[config.mk]
export PLATFORM = ihp-sg13g2
export DESIGN_NAME = cordic_rsp_buffer_flat
export DESIGN_NICKNAME = d
export VERILOG_FILES = /design/src/rtl/cordic_rsp_buffer_if.sv /design/src/rtl/cordic_rsp_buffer.sv /design/src/flat_wrapper.sv
export SDC_FILE = /design/constraint.sdc
export NUM_CORES = 1
export LEC_CHECK = 0
export BUFFER_PORTS_ARGS = -buffer_cell sg13g2_buf_2
export CAP_MARGIN = 10
export CORE_MARGIN = 20
export CORE_UTILIZATION = 25
export CTS_BUF_LIST = sg13g2_buf_4 sg13g2_buf_8
export CTS_CLUSTER_DIAMETER = 40
export DETAILED_ROUTE_END_ITERATION = 7
export SLEW_MARGIN = 10
export SYNTH_ARGS = -nofsm -noshare
export SYNTH_HDL_FRONTEND = slang
export SYNTH_SLANG_ARGS = --single-unit
[constraint.sdc]
create_clock -name i_clk -period 8.9 [get_ports i_clk]
set_clock_uncertainty 0.15 [all_clocks]
set_input_delay 1.335 -clock i_clk [delete_from_list [all_inputs] [get_ports i_clk]]
set_output_delay 1.335 -clock i_clk [all_outputs]
set_load 0.1 [all_outputs]
[src/rtl/cordic_rsp_buffer_if.sv]
// Stream and credit signals between the CORDIC core tap, the result FIFO and its consumer.
// Signal names are seen from the buffer: i_* flow into it and o_* flow out of it.
interface cordic_rsp_buffer_if #(
  parameter int TOTAL_WIDTH = 49,
  parameter int DEPTH       = 8
);
  localparam int CW = $clog2(DEPTH) + 1;

  logic                   i_issue;
  logic                   o_can_issue;
  logic                   i_vld;
  logic [TOTAL_WIDTH-1:0] i_data;
  logic                   o_vld;
  logic [TOTAL_WIDTH-1:0] o_data;
  logic                   i_rdy;
  logic [CW-1:0]          o_count;
  logic [2:0]             o_err;
  logic                   i_clr_err;

  modport slave (
    input  i_issue, i_vld, i_data, i_rdy, i_clr_err,
    output o_can_issue, o_vld, o_data, o_count, o_err
  );

  modport master (
    output i_issue, i_vld, i_data, i_rdy, i_clr_err,
    input  o_can_issue, o_vld, o_data, o_count, o_err
  );
endinterface

[src/rtl/cordic_rsp_buffer.sv]
// Result FIFO behind the CORDIC core. The core cannot be stalled, so an in-flight credit
// counter throttles the issuer and every returning beat is guaranteed a free slot.
module cordic_rsp_buffer #(
  parameter int TOTAL_WIDTH = 49,
  parameter int DEPTH       = 8
) (
  input  logic              i_clk,
  input  logic              i_rst,
  cordic_rsp_buffer_if.slave bus
);
  localparam int CW = $clog2(DEPTH) + 1;
  localparam int PW = $clog2(DEPTH);
  localparam int IW = CW + 1;
  localparam logic [CW-1:0] DEPTH_C = CW'(DEPTH);
  localparam logic [CW+1:0] DEPTH_W = (CW + 2)'(DEPTH);

  logic [TOTAL_WIDTH-1:0] mem_q [DEPTH];
  logic [TOTAL_WIDTH-1:0] mem_d [DEPTH];
  logic [PW-1:0]          wr_ptr_q, wr_ptr_d;
  logic [PW-1:0]          rd_ptr_q, rd_ptr_d;
  logic [CW-1:0]          count_q, count_d;
  logic [IW-1:0]          inflight_q, inflight_d;
  logic [2:0]             err_q, err_d;

  logic       head_vld, full, push_ok, pop, orphan, can_issue;
  logic [2:0] err_evt;

  // NOTE: every signal written here gets a default first, so no path can leave it unassigned and infer a latch.
  always_comb begin
    head_vld  = (count_q != '0);
    full      = (count_q == DEPTH_C);
    pop       = head_vld && bus.i_rdy;
    // A full FIFO still takes a word when the head leaves in the same cycle.
    push_ok   = bus.i_vld && (!full || pop);
    orphan    = bus.i_vld && (inflight_q == '0);
    can_issue = (({2'b00, count_q} + {1'b0, inflight_q}) < DEPTH_W);

    mem_d    = mem_q;
    wr_ptr_d = wr_ptr_q;
    rd_ptr_d = rd_ptr_q;
    count_d  = count_q;

    if (push_ok) begin
      mem_d[wr_ptr_q] = bus.i_data;
      wr_ptr_d        = wr_ptr_q + PW'(1);
    end
    if (pop) begin
      rd_ptr_d = rd_ptr_q + PW'(1);
    end

    case ({push_ok, pop})
      2'b10:   count_d = count_q + CW'(1);
      2'b01:   count_d = count_q - CW'(1);
      default: count_d = count_q;
    endcase

    // Issue and return in the same cycle cancel out; otherwise saturate high, floor at zero.
    inflight_d = inflight_q;
    case ({bus.i_issue, bus.i_vld})
      2'b10:   if (inflight_q != '1) inflight_d = inflight_q + IW'(1);
      2'b01:   if (inflight_q != '0) inflight_d = inflight_q - IW'(1);
      default: inflight_d = inflight_q;
    endcase

    err_evt = {bus.i_issue && !can_issue, orphan, bus.i_vld && full && !pop};
    err_d   = (bus.i_clr_err ? 3'b000 : err_q) | err_evt;
  end

  // NOTE: sequential state uses non-blocking assignments so every flop samples pre-edge values.
  always_ff @(posedge i_clk or posedge i_rst) begin
    if (i_rst) begin
      // NOTE: storage is reset too, so o_data reads zero after reset instead of stale words.
      for (int i = 0; i < DEPTH; i++) mem_q[i] <= '0;
      wr_ptr_q   <= '0;
      rd_ptr_q   <= '0;
      count_q    <= '0;
      inflight_q <= '0;
      err_q      <= '0;
    end else begin
      for (int i = 0; i < DEPTH; i++) mem_q[i] <= mem_d[i];
      wr_ptr_q   <= wr_ptr_d;
      rd_ptr_q   <= rd_ptr_d;
      count_q    <= count_d;
      inflight_q <= inflight_d;
      err_q      <= err_d;
    end
  end

  assign bus.o_vld       = head_vld;
  assign bus.o_data      = mem_q[rd_ptr_q];
  assign bus.o_count     = count_q;
  assign bus.o_err       = err_q;
  assign bus.o_can_issue = can_issue;
endmodule
[src/flat_wrapper.sv]
// flat-port wrapper written by rule: the top's interface ports become plain ports
module cordic_rsp_buffer_flat 
#(
  parameter int TOTAL_WIDTH = 49,
  parameter int DEPTH       = 8
)
  (i_clk, i_rst, bus_i_issue, bus_i_vld, bus_i_data, bus_i_rdy, bus_i_clr_err, bus_o_can_issue, bus_o_vld, bus_o_data, bus_o_count, bus_o_err);
  cordic_rsp_buffer_if #(.TOTAL_WIDTH(TOTAL_WIDTH), .DEPTH(DEPTH)) bus_i ();
  input  logic i_clk;
  input  logic i_rst;
  input wire logic [$bits(bus_i.i_issue)-1:0] bus_i_issue;
  input wire logic [$bits(bus_i.i_vld)-1:0] bus_i_vld;
  input wire logic [$bits(bus_i.i_data)-1:0] bus_i_data;
  input wire logic [$bits(bus_i.i_rdy)-1:0] bus_i_rdy;
  input wire logic [$bits(bus_i.i_clr_err)-1:0] bus_i_clr_err;
  output wire logic [$bits(bus_i.o_can_issue)-1:0] bus_o_can_issue;
  output wire logic [$bits(bus_i.o_vld)-1:0] bus_o_vld;
  output wire logic [$bits(bus_i.o_data)-1:0] bus_o_data;
  output wire logic [$bits(bus_i.o_count)-1:0] bus_o_count;
  output wire logic [$bits(bus_i.o_err)-1:0] bus_o_err;
  assign bus_i.i_issue = bus_i_issue;
  assign bus_i.i_vld = bus_i_vld;
  assign bus_i.i_data = bus_i_data;
  assign bus_i.i_rdy = bus_i_rdy;
  assign bus_i.i_clr_err = bus_i_clr_err;
  assign bus_o_can_issue = bus_i.o_can_issue;
  assign bus_o_vld = bus_i.o_vld;
  assign bus_o_data = bus_i.o_data;
  assign bus_o_count = bus_i.o_count;
  assign bus_o_err = bus_i.o_err;
  cordic_rsp_buffer #(.TOTAL_WIDTH(TOTAL_WIDTH), .DEPTH(DEPTH)) u_core (.i_clk(i_clk), .i_rst(i_rst), .bus(bus_i));
endmodule
* Yosys cells after proc, flatten, opt, wreduce, memory -nomap -nowiden *
Index checks and enable logic that the tools add are counted.

operators by class
  add/sub/neg operators = 7
  eq/ne operators = 8
  reductions and logical operators = 17
  multiplexer cells = 11
  order comparisons = 4
  bitwise operators = 3

operator list
  cell                   number
  $bwmux W392            1
  $bmux W49 S3           1
  $demux W49 S3          1
  $mux W49               3
  $mux W5                2
  $pmux W5 S2            1
  $ge A4 B4 Y1 const B   2
  $not A3 Y4             2
  $pmux W4 S2            1
  $logic_and A1 B1 Y1    7
  $add A3 B1 Y3 const B  2
  $add A4 B5 Y6          1
  $lt A6 B4 Y1 const B   1
  $add A5 B1 Y5 const B  1
  $logic_not A5 Y1       1
  $ne A5 B5 Y1 const B   1
  $reduce_bool A5 Y1     1
  $sub A5 B1 Y5 const B  1
  $add A4 B1 Y4 const B  1
  $eq A2 B1 Y1 const B   2
  $eq A2 B2 Y1 const B   2
  $eq A4 B4 Y1 const B   1
  $lt A4 B1 Y1 const B   1
  $ne A2 B1 Y1 const B   2
  8 further kinds        11

storage, ports and cells
  input bits = 55
  word-level logic and storage cells = 63
  flip-flop bits (word level) = 410
  output and inout bits = 58

* Logic depth before layout (Yosys ltp) *
Gate-level depths: netlist (run 1).

  depth in word-level cells = 6
  depth in mapped cells = 9
  mapped depth without buffers = 4

* Worst setup path after synthesis (run 1) *
No wires, ideal clock.

  kind = reg-to-output
  start = register u_core.count_q[0] (netlist: u_core.bus.o_count[0])
  end = output bus_o_can_issue
  setup slack = 6.160 ns
  stages on the path, launching flop included = 7
  buffers on the path = 2
  arrival = 1.255 ns
  cells stage by stage = dfrbpq_1 buf_8 buf_2 a22oi_1 o21ai_1 o21ai_1 and2_1

on the way
  longest elaborated chain between the ends = 2

RTL lines
  item                    line                     text
  start, declared         cordic_rsp_buffer.sv:21  logic [CW-1:0] count_q, count_d;
  start signal, assigned  cordic_rsp_buffer.sv:83  count_q <= count_d;
  $add A4 B5 Y6           cordic_rsp_buffer.sv:36  can_issue = (({2'b00, count_q} + {1'b0, inflight_q}) < DEPTH_W);
  $lt A6 B4 Y1            cordic_rsp_buffer.sv:36
  end, declared           flat_wrapper.sv:16       output wire logic [$bits(bus_i.o_can_issue)-1:0] bus_o_can_issue;

Every way passes these cells.

* Final worst setup path (run 1) *
  start = register u_core.rd_ptr_q[0]
  end = output bus_o_data[41]

on the way
  longest elaborated chain between the ends = 4

RTL lines
  item                                         line                     text
  start, declared                              cordic_rsp_buffer.sv:20  logic [PW-1:0] rd_ptr_q, rd_ptr_d;
  start signal, assigned                       cordic_rsp_buffer.sv:82  rd_ptr_q <= rd_ptr_d;
  $not A3 Y4 (implied by the code)             cordic_rsp_buffer.sv:90  assign bus.o_data = mem_q[rd_ptr_q];
  $bmux W49 S3                                 cordic_rsp_buffer.sv:90
  $mux W49 (implied by the code) (2 in a row)  cordic_rsp_buffer.sv:90
  end, declared                                flat_wrapper.sv:18       output wire logic [$bits(bus_i.o_data)-1:0] bus_o_data;

Every way passes these cells. The select of a mux whose other input is x is not followed.

==> results of run 1 <==
## final cells by class
cell class,count,share of cell area
Clock buffer,125,0.0767
Clock inverter,45,0.00850
Inverter,12,0.00184
Multi-Input combinational cell,635,0.332
Sequential cell,410,0.523
Timing Repair Buffer,279,0.0580
## worst min-delay path: stages, from the launching register on
cell and delay [ns]:
dfrbpq_1 0.18, nand2_1 0.04, o21ai_1 0.04
## per-stage QoR
stage	cell area (um^2)	instances	worst slack, ns	utilization
after floorplan	35000	1204	0.312	-
after detailed placement	35200	1336	4.91	0.254
after global placement	35200	1336	4.94	0.254
after global routing	38400	1506	4.35	0.277
after CTS	38400	1506	4.46	0.277
final	38400	1506	4.54	0.277
## kinds of logic (layout without fill, tap and decap cells)
kind of cell	Yosys count	in the layout	share of synthesized area
and+or+nand+nor	62	62	0.0184
buffers and inverters	159	461	0.0612
DFF	410	410	0.574
muxes	540	540	0.336
xor gates and xnor gates	9	9	0.00373
AOI/OAI and AO/OA	24	24	0.00689
## state kept, by name, summed over array words and instances, names as in the netlist
| register | count |
|---|---|
| u_core.bus.o_count | 4 |
| u_core.bus.o_err | 3 |
| u_core.inflight_q | 5 |
| u_core.mem_q | 392 |
| u_core.rd_ptr_q | 3 |
| u_core.wr_ptr_q | 3 |
## cell usage in the layout (no fill, tap or decap), types with 2 or more instances in the layout
cell,count
inv_2,21
nor3_1,9
nand2b_1,2
and2_1,3
mux2_1,442
o21ai_1,8
nor2b_1,4
nand2_1,4
a22oi_1,2
nor2_1,10
inv_1,27
dfrbpq_1,410
buf_8,125
buf_2,112
mux4_1,98
or3_1,3
nor4_2,4
or2_1,2
nand3_1,7
xnor2_1,8
nor4_1,2
a221oi_1,2
inv_4,9
a21oi_1,10
and3_1,2
buf_1,167
nand4_1,5
nand3b_1,3
## worst paths after layout
path | from | to | cells after the start
max in group asynchronous | i_rst | u_core.mem_q[50]$_DFFE_PP0P_ | 10
max | u_core.rd_ptr_q[0]$_DFFE_PP0P_ | bus_o_data[41] | 7
min | u_core.bus.o_err[1]$_DFF_PP0_ | u_core.bus.o_err[1]$_DFF_PP0_ | 2
min reg2reg | u_core.bus.o_err[1]$_DFF_PP0_ | u_core.bus.o_err[1]$_DFF_PP0_ | 2
min in group asynchronous | i_rst | u_core.mem_q[25]$_DFFE_PP0P_ | 2
max reg2reg | u_core.bus.o_count[3]$_DFFE_PP0P_ | u_core.mem_q[247]$_DFFE_PP0P_ | 8
## metal layers
| layer | global-route usage | part of all wire | vias up |
|---|---|---|---|
| Metal5 | 0 | 0 | - |
| Metal4 | 0.000635 | 0.012 | 0 |
| Metal3 | 0.0806 | 0.45 | 93 |
| Metal2 | 0.117 | 0.53 | 5205 |
| Metal1 | - | - | 5385 |
==> flow_summary.json, run 1 <==
{
  "status": "complete, but fails checks",
  "violations": "max-fanout violations",
  "synthTopCellsByArea": "dfrbpq_1 57%, mux2_1 23%, mux4_1 11%, buf_8 1.6%, buf_1 1.6%",
  "dr.pass1.iters": 4,
  "rsz0062_at_grt": "no",
  "reg2reg_slack_ns": 6.12,
  "gr-usage-all-layers": 0.0486,
  "route.metal4.wl_um": 761,
  "synth_area_um2": 35000,
  "setup_viol_count_final": 0,
  "finalNetCount": 1493,
  "fillers": 8892,
  "wl_metal2_um": 34500,
  "synth_top_cells_by_count": "442 x mux2_1, 410 x dfrbpq_1, 98 x mux4_1",
  "arrival_ns": 2.87,
  "crit_chain": "buf_1, buf_1, buf_1, buf_1, mux4_1, mux2_1, buf_2",
  "rows": 98,
  "path_class": "reg -> out",
  "wl_um": 64500,
  "avgRoutedWirePerCell_um": 42.8,
  "ys_seq_area_frac": 0.574,
  "final-hold-violation-count": 0,
  "clk_latency_ns": 0.38,
  "syn_area_per_cell_um2": 29.1,
  "relSlewSlack": 0.646,
  "wl_metal3_um": 29300,
  "insertedDiodeCount": 0,
  "cts-buffers-inserted": 100,
  "vias": 10683,
  "synthToLayoutAreaGrowth_pct": 9.80,
  "postCtsSetupBuffers": 0,
  "antenna_found_initial": 0,
  "io_pins": 113,
  "layout-drive-gt1-share": 0.181,
  "die_x_um": 414,
  "path_common_cell": "buf_1",
  "worst_slew_pin_slew_ns": 0.887,
  "crit_buf_inv": 5,
  "endpoint_kind": "primary output",
  "ys_types": 34,
  "path_clk_slew_ns": 0.03,
  "multiInputGateArea_um2": 12800,
  "setup_tns_ns": 0,
  "drv_slew": 0,
  "critPathMaxStageDelay_ns": 0.39,
  "initial_core_util": 0.253,
  "via_per_inst": 7.09,
  "die_area_um2": 172000,
  "cts_tree": "built",
  "clock_path_buffers": 3,
  "critPathRequiredTime_ns": 7.42,
  "syn_inst": 1204,
  "cp_top_family": "buffers and inverters",
  "drv_fanout": 1,
  "max_freq_ghz": 0.229,
  "hold_path_class": "reg -> reg",
  "whs_ns": 0.156,
  "drc": 0,
  "dieHeight_um": 414,
  "max-cap-violations": 0,
  "numPortBuffers": 112,
  "fp.coreArea_um2": 139000,
  "root_buffer": "buf_8",
  "clock-sinks": 410,
  "ant_nets": 0,
  "worst_path_max_delay_cell": "buf_1",
  "drtIter0Drc": 428,
  "yosysTopAreaCell": "dfrbpq_1",
  "ctsHoldBuffers": 0,
  "worstPathMaxFanout": 8,
  "yosys.area.top_type_share": 0.574,
  "grt_pass1_wl_um": 96000,
  "grt_pass1_vias": 12121,
  "period_needed_ns": 4.36,
  "htreeDepth": 4,
  "synth_most_common_cell": "mux2_1",
  "synth_seq_cells": 410,
  "yosys_warnings": 1,
  "period_share": 0.490,
  "post_cts_resize_count": 0,
  "taps": 0,
  "place_congestion": 0.485,
  "synthFlopType": "dfrbpq_1",
  "detailed_place_hpwl_um": 45900,
  "worstSetupStartpointType": "flip-flop",
  "grt_max_degree": 17,
  "grt-ovfl-total": 0,
  "seq_area_um2": 20100,
  "synthesis.nets": 1259
}
Power of run 1 is not shown: default switching activity piles up to over one toggle a cycle in this logic, so the estimate is an artifact.
==> run 2: changes to the inputs <==
Clock period 8.9 ns to 4.1 ns, I/O delays scaled along.
==> run 2 against run 1 <==
Count of clock-buffer cells in the layout grew 2. Register-to-register slack worse by 4.4 ns. Die area stayed put. Final cell count increased by 0.27%. Wire length grew 1.2%. Critical path depth shrank 2. Sequential cell count unchanged. Sequential share of layout area down 0.21 points. Highest routed layer unchanged. Largest cell class unchanged. Global-route usage increased by 0.059 points. Via count is 1.5% lower. The run still ends with max-fanout violations unresolved. Non-clock buffer count increased by 7. Utilization increased by 0.11 points.
==> flow_summary.json, run 2 (synthesized netlist as in run 1, its figures left out) <==
{
  "cts_tree": "built",
  "setup_tns_ns": 0,
  "status": "complete, but fails checks",
  "drtIter0Drc": 403,
  "insertedDiodeCount": 0,
  "clk_latency_ns": 0.38,
  "htreeDepth": 4,
  "via_per_inst": 6.97,
  "drc": 0,
  "worstSetupStartpointType": "flip-flop",
  "detailed_place_hpwl_um": 47400,
  "cts-buffers-inserted": 98,
  "vias": 10519,
  "setup_viol_count_final": 0,
  "finalNetCount": 1498,
  "worstPathMaxFanout": 8,
  "largest_register": "u_core.mem_q",
  "post-place-ws_ns": 1.33,
  "dr.pass1.iters": 4,
  "final-hold-violation-count": 0,
  "io_pins": 113,
  "rows": 98,
  "design_area_um2": 38600,
  "grt_max_degree": 17,
  "arrival_ns": 2.25,
  "postCtsSetupBuffers": 0,
  "rsz0062_at_grt": "no",
  "path_clk_slew_ns": 0.03,
  "worst_slew_pin_slew_ns": 0.928,
  "taps": 0,
  "root_buffer": "buf_8",
  "wl_um": 65300,
  "period_needed_ns": 3.02,
  "post_cts_resize_count": 0,
  "relSlewSlack": 0.630,
  "ant_nets": 0,
  "numPortBuffers": 112,
  "largest_reg_flops": 392,
  "initial_core_util": 0.253,
  "final_common_cell": "mux2_1",
  "fp.coreArea_um2": 139000,
  "die_x_um": 414,
  "clock-sinks": 410,
  "period_share": 0.736,
  "gr-usage-all-layers": 0.0492,
  "ctsHoldBuffers": 0,
  "dieHeight_um": 414,
  "layout-drive-gt1-share": 0.194,
  "place_congestion": 0.485,
  "whs_ns": 0.157,
  "hold_path_class": "reg -> reg",
  "grt_pass1_wl_um": 96300,
  "die_area_um2": 172000,
  "placed_area_um2": 35300,
  "synthToLayoutAreaGrowth_pct": 10.3,
  "max-cap-violations": 0,
  "clock_path_buffers": 3,
  "setup_ws_ns": 1.08,
  "violations": "max-fanout violations",
  "mostFrequentLayoutCells": "442 x mux2_1, 410 x dfrbpq_1, 154 x buf_1",
  "grt-ovfl-total": 0,
  "grt_pass1_vias": 11981,
  "drv_slew": 0,
  "critPathRequiredTime_ns": 3.34,
  "drv_fanout": 1,
  "antenna_found_initial": 0,
  "endpoint_kind": "primary output",
  "avgRoutedWirePerCell_um": 43.2,
  "path_class": "reg -> out",
  "max_freq_ghz": 0.331
}
[run 2: critical path, stage by stage, from the launching register on]
cell and delay (ns):
dfrbpq_1 0.37, buf_1 0.40, buf_1 0.44, mux4_1 0.35
mux2_1 0.13, buf_2 0.19
[run 2: final timing paths]
path | startpoint | to | slack, ns | cells after the start
min | u_core.bus.o_err[1]$_DFF_PP0_ | u_core.bus.o_err[1]$_DFF_PP0_ | 0.16 | 2
max reg2reg | u_core.bus.o_count[3]$_DFFE_PP0P_ | u_core.mem_q[150]$_DFFE_PP0P_ | 1.76 | 7
max | u_core.rd_ptr_q[0]$_DFFE_PP0P_ | bus_o_data[15] | 1.08 | 5
min reg2reg | u_core.bus.o_err[1]$_DFF_PP0_ | u_core.bus.o_err[1]$_DFF_PP0_ | 0.16 | 2
min in group asynchronous | i_rst | u_core.mem_q[51]$_DFFE_PP0P_ | 0.34 | 2
max in group asynchronous | i_rst | u_core.mem_q[373]$_DFFE_PP0P_ | 2.20 | 7
[run 2: metal layers]
metal / up-vias / wire length (um) / GRT usage
Metal5: - / 0 / 0
Metal2: 5059 / 35500 / 0.120
Metal4: 0 / 571 / 0.000171
Metal3: 66 / 29300 / 0.0801
Metal1: 5394 / - / -
[run 2: stage by stage]
stage          utilization  std cells
3_3_place_gp         0.255       1343
5_1_grt              0.279       1510
3_5_place_dp         0.255       1343
6_report             0.279       1510
4_1_cts              0.279       1510
2_1_floorplan            -       1204
[run 2: layout make-up]
cell class / count / area [um^2]
Clock buffer: 127 / 3000
Clock inverter: 40 / 334
Fill cell: 8865 / 99900
Inverter: 12 / 76.2
Multi-Input combinational cell: 635 / 12800
Sequential cell: 410 / 20100
Timing Repair Buffer: 286 / 2330
Power of run 2 is left out for the same reason.
==> run 3: changes to the inputs <==
Clock period 4.1 ns to 2.5 ns, I/O delays scaled along.
==> run 3 against run 2 <==
The run still ends with max-fanout violations unresolved. Register-to-register slack lost 1.3 ns. Wire length grew 0.76%. Utilization is 0.34 points higher. Sequential share of layout area fell by 0.63 points. Setup slack worse by 0.91 ns. Global-route usage grew 0.089 points. Critical path type unchanged. Largest cell class unchanged.
==> flow_summary.json, run 3 (synthesized netlist as in run 1, its figures left out) <==
{
  "status": "complete, but fails checks",
  "violations": "max-fanout violations",
  "initial_core_util": 0.253,
  "arrival_ns": 1.81,
  "rsz0062_at_grt": "no",
  "via_per_inst": 6.96,
  "htreeDepth": 4,
  "relSlewSlack": 0.703,
  "wl_um": 65800,
  "io_pins": 113,
  "grt-ovfl-total": 0,
  "detailed_place_hpwl_um": 47700,
  "endpoint_kind": "primary output",
  "worst_slew_pin_slew_ns": 0.745,
  "clock-sinks": 410,
  "largest_register": "u_core.mem_q",
  "path_class": "reg -> out",
  "final-hold-violation-count": 0,
  "die_area_um2": 172000,
  "period_needed_ns": 2.33,
  "insertedDiodeCount": 0,
  "path_clk_slew_ns": 0.03,
  "place_congestion": 0.479,
  "drv_fanout": 1,
  "avgRoutedWirePerCell_um": 43.4,
  "die_x_um": 414,
  "max_freq_ghz": 0.429,
  "dieHeight_um": 414,
  "grt_pass1_vias": 11928,
  "clk_latency_ns": 0.37,
  "fin_util": 0.282,
  "ant_nets": 0,
  "drtIter0Drc": 402,
  "setup_viol_count_final": 0,
  "largest_reg_flops": 392,
  "worstSetupStartpointType": "flip-flop",
  "taps": 0,
  "hold_path_class": "in -> reg",
  "vias": 10531,
  "cts_tree": "built",
  "root_buffer": "buf_8",
  "critPathRequiredTime_ns": 1.98,
  "grt_pass1_wl_um": 97500,
  "finalNetCount": 1511,
  "drc": 0,
  "final_common_cell": "mux2_1",
  "numPortBuffers": 112,
  "dr.pass1.iters": 4,
  "layout-drive-gt1-share": 0.203,
  "setup_tns_ns": 0,
  "antenna_found_initial": 0,
  "max-cap-violations": 0,
  "fillers": 8841,
  "rows": 98,
  "grt_max_degree": 17,
  "clock_path_buffers": 3,
  "synthToLayoutAreaGrowth_pct": 11.6,
  "period_share": 0.933,
  "mostFrequentLayoutCells": "442 x mux2_1, 409 x dfrbpq_1, 143 x buf_1",
  "cts-buffers-inserted": 95,
  "fp.coreArea_um2": 139000,
  "gr-usage-all-layers": 0.0501,
  "worstPathMaxFanout": 7,
  "drv_slew": 0
}
-- run 3: cell types whose count changed in the layout (fill, tap and decap cells not counted), sizes merged --
cell,previous run,this run
buf,413,409
dlygate4sd3,0,1
inv,52,59
-- run 3: per-stage QoR --
step                      hold WS [ns]  worst slack (ns)  cells  cell area [um^2]
after floorplan                  0.148             0.720   1204             35000
after global placement           0.141             0.292   1358             36100
after detailed placement         0.139             0.224   1358             36100
after CTS                       0.0251            0.0931   1513             39000
after global routing           0.00486            0.0119   1514             39100
final                           0.0750             0.167   1514             39100
-- run 3: repair_timing --
| action | in CTS | in global routing |
|---|---|---|
| setup buffers | 0 | 0 |
| endpoints found under the setup margin | 0 | 3 |
| hold buffers | 0 | 1 |
| endpoints found under the hold margin | 0 | 1 |
| resized for setup | 0 | 1 |
-- run 3: worst paths after layout --
kind | startpoint | end | slack [ns] | depth (start not counted)
worst max register to register | u_core.bus.o_count[0]$_DFFE_PP0P_ | u_core.mem_q[30]$_DFFE_PP0P_ | 0.49 | 7
worst min-delay path | bus_i_clr_err | u_core.bus.o_err[1]$_DFF_PP0_ | 0.08 | 4
worst min register to register | u_core.bus.o_err[1]$_DFF_PP0_ | u_core.bus.o_err[1]$_DFF_PP0_ | 0.14 | 2
min in group asynchronous | i_rst | u_core.bus.o_count[2]$_DFFE_PP0P_ | 0.10 | 2
max in group asynchronous | i_rst | u_core.mem_q[75]$_DFFE_PP0P_ | 1.31 | 6
worst max-delay path | u_core.rd_ptr_q[0]$_DFFE_PP0P_ | bus_o_data[31] | 0.17 | 6
-- run 3: per-layer routing --
| metal | vias up | track usage | routed length [um] |
|---|---|---|---|
| Metal4 | 2 | 0.000561 | 475 |
| Metal1 | 5423 | - | - |
| Metal5 | - | 0 | 8 |
| Metal2 | 5038 | 0.126 | 36900 |
| Metal3 | 68 | 0.0783 | 28400 |
-- run 3: area by class of cell --
class                      count  area, um^2  share of cell area
clock inverter                47         401              0.0103
timing repair buffer         302        3170              0.0812
clock buffer                 108        2550              0.0652
multi-input combinational    635       12800               0.327
sequential                   410       20100               0.514
inverter                      12        83.5             0.00214
-- run 3: critical path: stages (launching register included) --
cell      delay, ns
dfrbpq_1       0.22
buf_8          0.12
buf_1          0.12
buf_1          0.30
mux4_1         0.31
mux2_1         0.16
buf_2          0.21
Power of run 3 is left out for the same reason.
